===== src/rtl/texel_filter_pipe.sv =====
`timescale 1ns/1ps
// texel_filter_pipe: three-stage texture filter (nearest / bilinear / trilinear).
//   S1: horizontal lerps  S2: vertical lerp  S3: mip lerp + output register.
// Optional feature macro: TEXFILT_TRILINEAR_EN adds the level-B quad, flod and
// a second bilinear datapath. Without it mode=2 behaves as bilinear.
// Handshake: a port transfers when valid && ready are high on a rising clk edge.
// The whole pipe advances together when adv = !out_valid || out_ready; in_ready
// is adv, so a stalled output freezes every stage and nothing is lost or repeated.
module texel_filter_pipe #(
  parameter int CHANNELS   = 4,
  parameter int CH_W       = 8,
  parameter int FRACT_BITS = 8
) (
  input  logic                     clk,
  input  logic                     rst,
  input  logic                     in_valid,
  output logic                     in_ready,
  input  logic [1:0]               mode,
  input  logic [CHANNELS*CH_W-1:0] t00,
  input  logic [CHANNELS*CH_W-1:0] t10,
  input  logic [CHANNELS*CH_W-1:0] t01,
  input  logic [CHANNELS*CH_W-1:0] t11,
`ifdef TEXFILT_TRILINEAR_EN
  input  logic [CHANNELS*CH_W-1:0] u00,
  input  logic [CHANNELS*CH_W-1:0] u10,
  input  logic [CHANNELS*CH_W-1:0] u01,
  input  logic [CHANNELS*CH_W-1:0] u11,
  input  logic [FRACT_BITS-1:0]    flod,
`endif
  input  logic [FRACT_BITS-1:0]    fx,
  input  logic [FRACT_BITS-1:0]    fy,
  output logic                     out_valid,
  input  logic                     out_ready,
  output logic [CHANNELS*CH_W-1:0] out_pixel
);

  localparam int PIX_W = CHANNELS * CH_W;
  localparam int F     = FRACT_BITS;
  localparam int PW    = CH_W + F + 1;

  // Rounded lerp on one channel: (a*(2^F-f) + b*f + 2^(F-1)) >> F.
  function automatic logic [CH_W-1:0] lerp_ch(input logic [CH_W-1:0] a,
                                               input logic [CH_W-1:0] b,
                                               input logic [F-1:0]    f);
    logic [PW-1:0] wa;
    logic [PW-1:0] p;
    wa = (PW'(1) << F) - PW'(f);
    p  = PW'(a) * wa + PW'(b) * PW'(f) + (PW'(1) << (F - 1));
    return p[F +: CH_W];
  endfunction

  // Channel-wise lerp over a packed pixel.
  function automatic logic [PIX_W-1:0] lerp_px(input logic [PIX_W-1:0] a,
                                               input logic [PIX_W-1:0] b,
                                               input logic [F-1:0]     f);
    logic [PIX_W-1:0] r;
    r = '0;
    for (int c = 0; c < CHANNELS; c++) begin
      r[c*CH_W +: CH_W] = lerp_ch(a[c*CH_W +: CH_W], b[c*CH_W +: CH_W], f);
    end
    return r;
  endfunction

  logic adv;

  // Mode is folded into the weights at capture: nearest zeroes every weight
  // (a lerp with f=0 returns a exactly, so t00 passes through untouched) and
  // any mode other than trilinear zeroes the mip weight.
  logic [F-1:0] fx_w, fy_w;

  logic             s1_valid_q, s1_valid_d;
  logic [PIX_W-1:0] s1_ha0_q, s1_ha0_d, s1_ha1_q, s1_ha1_d;
  logic [F-1:0]     s1_fy_q, s1_fy_d;
  logic             s2_valid_q, s2_valid_d;
  logic [PIX_W-1:0] s2_va_q, s2_va_d;
  logic             out_valid_q, out_valid_d;
  logic [PIX_W-1:0] out_pixel_q, out_pixel_d;
`ifdef TEXFILT_TRILINEAR_EN
  logic [F-1:0]     flod_w;
  logic [PIX_W-1:0] s1_hb0_q, s1_hb0_d, s1_hb1_q, s1_hb1_d;
  logic [F-1:0]     s1_flod_q, s1_flod_d, s2_flod_q, s2_flod_d;
  logic [PIX_W-1:0] s2_vb_q, s2_vb_d;
`endif

  assign adv       = !out_valid_q || out_ready;
  assign in_ready  = adv;
  assign out_valid = out_valid_q;
  assign out_pixel = out_pixel_q;

  // Next-state for all three stages; loads only take effect when adv is high.
  always_comb begin
    fx_w        = (mode == 2'd0) ? '0 : fx;
    fy_w        = (mode == 2'd0) ? '0 : fy;
    s1_valid_d  = in_valid;
    s1_ha0_d    = lerp_px(t00, t10, fx_w);
    s1_ha1_d    = lerp_px(t01, t11, fx_w);
    s1_fy_d     = fy_w;
    s2_valid_d  = s1_valid_q;
    s2_va_d     = lerp_px(s1_ha0_q, s1_ha1_q, s1_fy_q);
    out_valid_d = s2_valid_q;
`ifdef TEXFILT_TRILINEAR_EN
    flod_w      = (mode == 2'd2) ? flod : '0;
    s1_hb0_d    = lerp_px(u00, u10, fx_w);
    s1_hb1_d    = lerp_px(u01, u11, fx_w);
    s1_flod_d   = flod_w;
    s2_vb_d     = lerp_px(s1_hb0_q, s1_hb1_q, s1_fy_q);
    s2_flod_d   = s1_flod_q;
    out_pixel_d = s2_valid_q ? lerp_px(s2_va_q, s2_vb_q, s2_flod_q) : out_pixel_q;
`else
    out_pixel_d = s2_valid_q ? s2_va_q : out_pixel_q;
`endif
  end

  // Pipeline registers: cleared valids on reset, whole pipe frozen while !adv.
  always_ff @(posedge clk) begin
    if (rst) begin
      s1_valid_q  <= 1'b0;
      s2_valid_q  <= 1'b0;
      out_valid_q <= 1'b0;
      out_pixel_q <= '0;
    end else if (adv) begin
      s1_valid_q  <= s1_valid_d;
      s2_valid_q  <= s2_valid_d;
      out_valid_q <= out_valid_d;
      out_pixel_q <= out_pixel_d;
    end
  end

  // Datapath registers carry no reset; their stage valid qualifies them.
  always_ff @(posedge clk) begin
    if (adv) begin
      s1_ha0_q  <= s1_ha0_d;
      s1_ha1_q  <= s1_ha1_d;
      s1_fy_q   <= s1_fy_d;
      s2_va_q   <= s2_va_d;
`ifdef TEXFILT_TRILINEAR_EN
      s1_hb0_q  <= s1_hb0_d;
      s1_hb1_q  <= s1_hb1_d;
      s1_flod_q <= s1_flod_d;
      s2_vb_q   <= s2_vb_d;
      s2_flod_q <= s2_flod_d;
`endif
    end
  end

endmodule


===== config.mk =====
export PLATFORM = asap7
export DESIGN_NAME = texel_filter_pipe
export DESIGN_NICKNAME = d
export VERILOG_FILES = /design/src/rtl/texel_filter_pipe.sv
export SDC_FILE = /design/constraint.sdc
export NUM_CORES = 2
export LEC_CHECK = 0
export BUFFER_PORTS_ARGS = -buffer_cell BUFx2_ASAP7_75t_R
export CELL_PAD_IN_SITES_DETAIL_PLACEMENT = 0
export CELL_PAD_IN_SITES_GLOBAL_PLACEMENT = 1
export CORE_MARGIN = 1
export CORE_UTILIZATION = 45
export CORNER = TC
export DETAILED_ROUTE_END_ITERATION = 8
export PLACE_DENSITY = 0.88
export SYNTH_ARGS = -nofsm -noshare
export SYNTH_HDL_FRONTEND = slang
export SYNTH_SLANG_ARGS = --single-unit
export TNS_END_PERCENT = 50

===== constraint.sdc =====
# times in ps, capacitances in fF
create_clock -name clk -period 1100 [get_ports clk]
set_input_delay 0 -clock clk [delete_from_list [all_inputs] [get_ports clk]]
set_output_delay 0 -clock clk [all_outputs]
set_load 1 [all_outputs]

## After elaboration in Yosys (flattened, before gate mapping)

Index checks and enable logic that the tools add are counted.

- Memories: 0
- Output and inout bits: 34
- Flip-flop bits (word level): 139
- Bits of input ports: 150
- Memory bits (writable): 0
- Memory bits (read-only): 0
- Logic and storage cells: 63
- Bits in latches: 0

- Eq/ne operators: 0
- Muxes and demuxes: 1
- Reduce and logical (&&, ||, !) cells: 4
- Multiply operators: 24
- Div/mod/pow operators: 0
- Shifts and indexed selects: 0
- Bitwise gates (word level): 0
- Add/sub/neg operators: 26
- $lt $le $gt $ge: 0

Operator list:

| kind | count |
|---|---|
| $add A16 B16 Y16 | 12 |
| $add A16 B8 Y16 const B | 12 |
| $mul A8 B8 Y16 | 12 |
| $mul A8 B17 Y16 | 10 |
| $mul A9 B10 Y16 | 2 |
| $sub A9 B8 Y10 const A | 2 |
| $mux W8 | 1 |
| $logic_not A2 Y1 | 1 |
| $reduce_and A2 Y1 | 1 |
| $logic_not A1 Y1 | 1 |
| $logic_or A1 B1 Y1 | 1 |

## Logic depth before layout (Yosys ltp)

- Word-level depth: 6
- Gate-level depth with buffers: 35
- Gate-level depth less buffers: 29

## Worst setup path after synthesis

OpenSTA, ideal clock, no wires.

- Path type: register -> register
- Start point: register s1_fy_q[0]
- End point: register s2_va_q[23]
- Clock period less this slack: 1,078.2 ps
- Data required time: 1,079.9 ps
- Arrival: 1,058.1 ps
- Buffers on the path: 4
- Stages on the path, launching flop included: 30
- Slack: 21.8 ps
- Setup time: 20.1 ps
- Cells stage by stage: DFFHQNx1 BUFx6f AND3x2 AND3x1 AND2x2 XNOR2x2 BUFx2 BUFx2 BUFx2 AND2x2 FAx1 INVx1 FAx1 INVx1 FAx1 INVx1 FAx1 INVx1 FAx1 INVx1 FAx1 XOR2x2 NAND2x1 OR3x1 AO221x1 OA211x2 AOI221x1 OA31x2 OA21x2 OA31x2

- Word-level cells in the longest chain between the ends: 4

Ends and longest elaborated chain:

| element | RTL line | source |
|---|---|---|
| from (decl) | 73 | `logic [F-1:0] s1_fy_q, s1_fy_d;` |
| from (signal assigned) | 134 | `s1_fy_q <= s1_fy_d;` |
| $sub A9 B8 Y10 | 47 | `wa = (PW'(1) << F) - PW'(f);` |
| $mul A8 B17 Y16 | 48 | `p = PW'(a) * wa + PW'(b) * PW'(f) + (PW'(1) << (F - 1));` |
| $add A16 B16 Y16 (*) | 48 |  |
| $add A16 B8 Y16 (*) | 48 |  |
| to (signal assigned) | 135 | `s2_va_q <= s2_va_d;` |
| to (decl) | 75 | `logic [PIX_W-1:0] s2_va_q, s2_va_d;` |

Every way passes the cells marked *; elsewhere a longest branch is shown, timed or not.
A chain may end at the register's enable or synchronous reset.

## Worst setup path after layout

Ends and elaborated chain as after synthesis.

==> flow_summary_export.csv <==
group,metric,value,unit
drt,totalWireLength,22.2,mm
grt,grt_pass1_vias,60343,
cells_and_area,final_cell_mix,"INVx1 (1,696), FAx1 (940), XNOR2x2 (657)",
cts,cts_sinks,139,
worst_setup_path,crit_type,"flip-flop to flip-flop",
grt,grt_util_all_layers,0.128,
worst_hold_path,hold_class,"primary input to flip-flop",
sta,finalCriticalPeriod,1049,ps
place,dp_hpwl,17.3,mm
sta,finalMaxSlewViolations,94,
sta,slew_headroom,-0.249,
cts,htree_levels,4,
sta,fin_setup_tns,0,ps
cells_and_area,drive_gt1_frac,0.331,
worst_setup_path,timing.rr.end,"s2_va_q[23]$_DFFE_PP_",
grt,grt_pass1_wl,34.0,mm
cts,ctsRootBufferMaster,"BUFx16f",
synth,synthSimpleGateAreaFrac,0.267,
drt,first_pass_iters,4,
synth,synthCells,7941,
sta,fmax,0.953,GHz
cells_and_area,nNetsFinal,8861,
worst_setup_path,cp-start-kind,"flip-flop",
floorplanning,io_pins,184,
sta,setup_viol,0,
floorplanning,die_w,45.6,microns
floorplanning,die_h,45.6,microns
drt,drc_errors,0,
place,place_ws,15.1,ps
place,gp_congestion,0.644,
cts,cts_resized,0,
cells_and_area,final_common_cell,"INVx1",
synth,syn_area,857,sq um
synth,ys_ff_latch,139,
synth,seq_area_frac_synth,0.0473,
drt,detail_route.wl_per_cell,2.72,microns
sta,skew,10.9,ps
outcome,failed_checks,"slew limit",
grt,grt-ovfl-total,0,
worst_setup_path,r2r-start,"s1_fy_q[0]$_SDFFCE_PP0P_",
synth,synth_xor_area_frac,0.171,
cts,clockBufferDepth,2,
synth,synthFlopType,"DFFHQNx1",
cells_and_area,n_antenna_cell,0,
cts,clock_latency,75,ps
cells_and_area,area_delta_synth_final,1.47,%
worst_setup_path,rr_worst_depth,26,
floorplanning,initial_core_util,0.452,
worst_hold_path,min-delay-start,"fy[1]",
cts,numCtsBuffers,17,
worst_setup_path,arrival,1107,ps
place,io_buffers,183,
synth,ys_warn_count,1,
worst_setup_path,crit_path_max_fanout,20,
floorplanning,core_area,1890,sq um
cts,clk_pin_slew,13,ps
run,maxCapViolCount,0,
synth,syn_nets,9031,
sta,max_slew.worst_pin.slew,400,ps
sta,finalCritPeriodShare,0.954,
synth,synth_comb_area_leader,"simple AND/OR/NAND/NOR gates",
grt,grt_max_degree,115,
synth,synth_compound_area_frac,0.126,
sta,rsz0062_at_grt,"false",
synth,synthAdderAreaFrac,0.256,
synth,syn_avg_cell_area,0.108,sq um
floorplanning,fp.dieArea,2080,sq um
drt,ant_nets,0,
sta,worst_slack,50.7,ps
worst_hold_path,worstHoldEndpoint,"s1_fy_q[1]$_SDFFCE_PP0P_",
floorplanning,core.rowCount,161,
drt,via_per_inst,8.00,
worst_hold_path,hold_depth,5,
sta,hold_violations,0,
outcome,status,"complete, but fails checks",
synth,ys_types,46,
cells_and_area,finalCoreUtilization,0.459,
drt,vias,65479,
cts,cts_tree,"done",
synth,async_flop_share,0,
worst_setup_path,rrSetupSlack,51,ps
worst_setup_path,cp.required,1158,ps
worst_setup_path,end_kind,"flip-flop",
drt,first_iter_violations,1528,
==> sequential cells by signal (all words and copies together), names as in the netlist <==
name / flops
s1_valid_q: 1
out_valid_d: 1
out_pixel: 32
s2_va_q: 32
s1_fy_q: 8
out_valid: 1
s1_ha0_q: 32
s1_ha1_q: 32
==> how the worst max path moves through the flow <==
stage	from	to	slack, ps	cells past startpoint
6_report	s1_fy_q[0]$_SDFFCE_PP0P_	s2_va_q[23]$_DFFE_PP_	51	26
5_1_grt	s1_fy_q[1]$_SDFFCE_PP0P_	s2_va_q[5]$_DFFE_PP_	13	26
4_1_cts	s1_fy_q[0]$_SDFFCE_PP0P_	s2_va_q[23]$_DFFE_PP_	24	23
3_5_place_dp	s1_fy_q[0]$_SDFFCE_PP0P_	s2_va_q[23]$_DFFE_PP_	15	23
3_3_place_gp	s1_fy_q[0]$_SDFFCE_PP0P_	s2_va_q[23]$_DFFE_PP_	42	23
2_1_floorplan	s1_fy_q[0]$_SDFFCE_PP0P_	s2_va_q[23]$_DFFE_PP_	22	29
==> critical path, stage by stage (launching register included) <==
cell and delay [ps]:
DFFHQNx3 68, AND3x2 34, AND3x1 45, AND2x2 47, XNOR2x2 59, BUFx6f 35, NAND2x1 24, XOR2x2 29
XNOR2x2 37, FAx1 37, INVx1 19, FAx1 59, INVx1 22, FAx1 46, INVx1 22, FAx1 22
INVx1 17, FAx1 124, XOR2x2 65, NAND2x1 19, OR3x1 32, AO221x1 30, OA211x2 36, AOI221x1 18
OA31x2 38, OA21x2 23, OA31x2 25
==> through the flow <==
step / cell area (sq um) / std cells / hold slack [ps]
final: 870 / 8187 / 10.2
after CTS: 869 / 8180 / 0.362
after floorplan: 857 / 7941 / -5.29
after global routing: 870 / 8187 / 5.87
after global placement: 854 / 8101 / 13.4
after detailed placement: 854 / 8101 / 13.7
==> final cells by class <==
type / instances / area [sq um]
inverter: 1700 / 74.4
sequential: 139 / 40.7
clock buffer: 21 / 8.75
tap: 403 / 11.8
clock inverter: 11 / 2.80
multi-input combinational: 5575 / 703
fill: 9605 / 1020
timing repair buffer: 338 / 28.3
==> cells by family after synthesis <==
kind of cell | Yosys count
fa+ha+maj | 1151
buf+inv | 2227
simple gates | 2560
flops | 139
xor+xnor | 915
compound gates | 949
==> timing repair <==
item | 4_1_cts | 5_1_grt
hold buffers | 47 | 0
setup buffers | 0 | 7
endpoints found under the hold margin | 14 | 0
endpoints found under the setup margin | 0 | 2
==> cell usage after synthesis, types with 39 or more instances <==
master	n	area, sq um
INVx1	1697	74.2
FAx1	940	192
XNOR2x2	657	105
AND2x2	564	49.3
AND3x1	539	47.2
NOR2x1	519	45.4
BUFx2	509	37.1
NAND2x1	410	35.9
AO21x1	301	26.3
XOR2x2	249	39.9
MAJx2	211	27.7
OR2x2	187	16.4
OR3x1	166	14.5
DFFHQNx1	139	40.5
OA211x2	132	15.4
OA21x2	131	13.4
AO32x1	94	11.0
AOI21x1	70	8.16
AND4x1	69	7.04
OR4x1	43	4.39
OAI21x1	40	4.67
AO221x1	39	5.69
==> layer usage <==
layer | track usage | wire [microns]
M2 | 0.302 | 7340
M3 | 0.259 | 10900
M4 | 0.0410 | 3490
M5 | 0.0183 | 478
M6 | 0.00205 | 45
M7 | 0 | 0
Power is not shown: default switching activity piles up to over one toggle a cycle in this logic, so the estimate is an artifact.
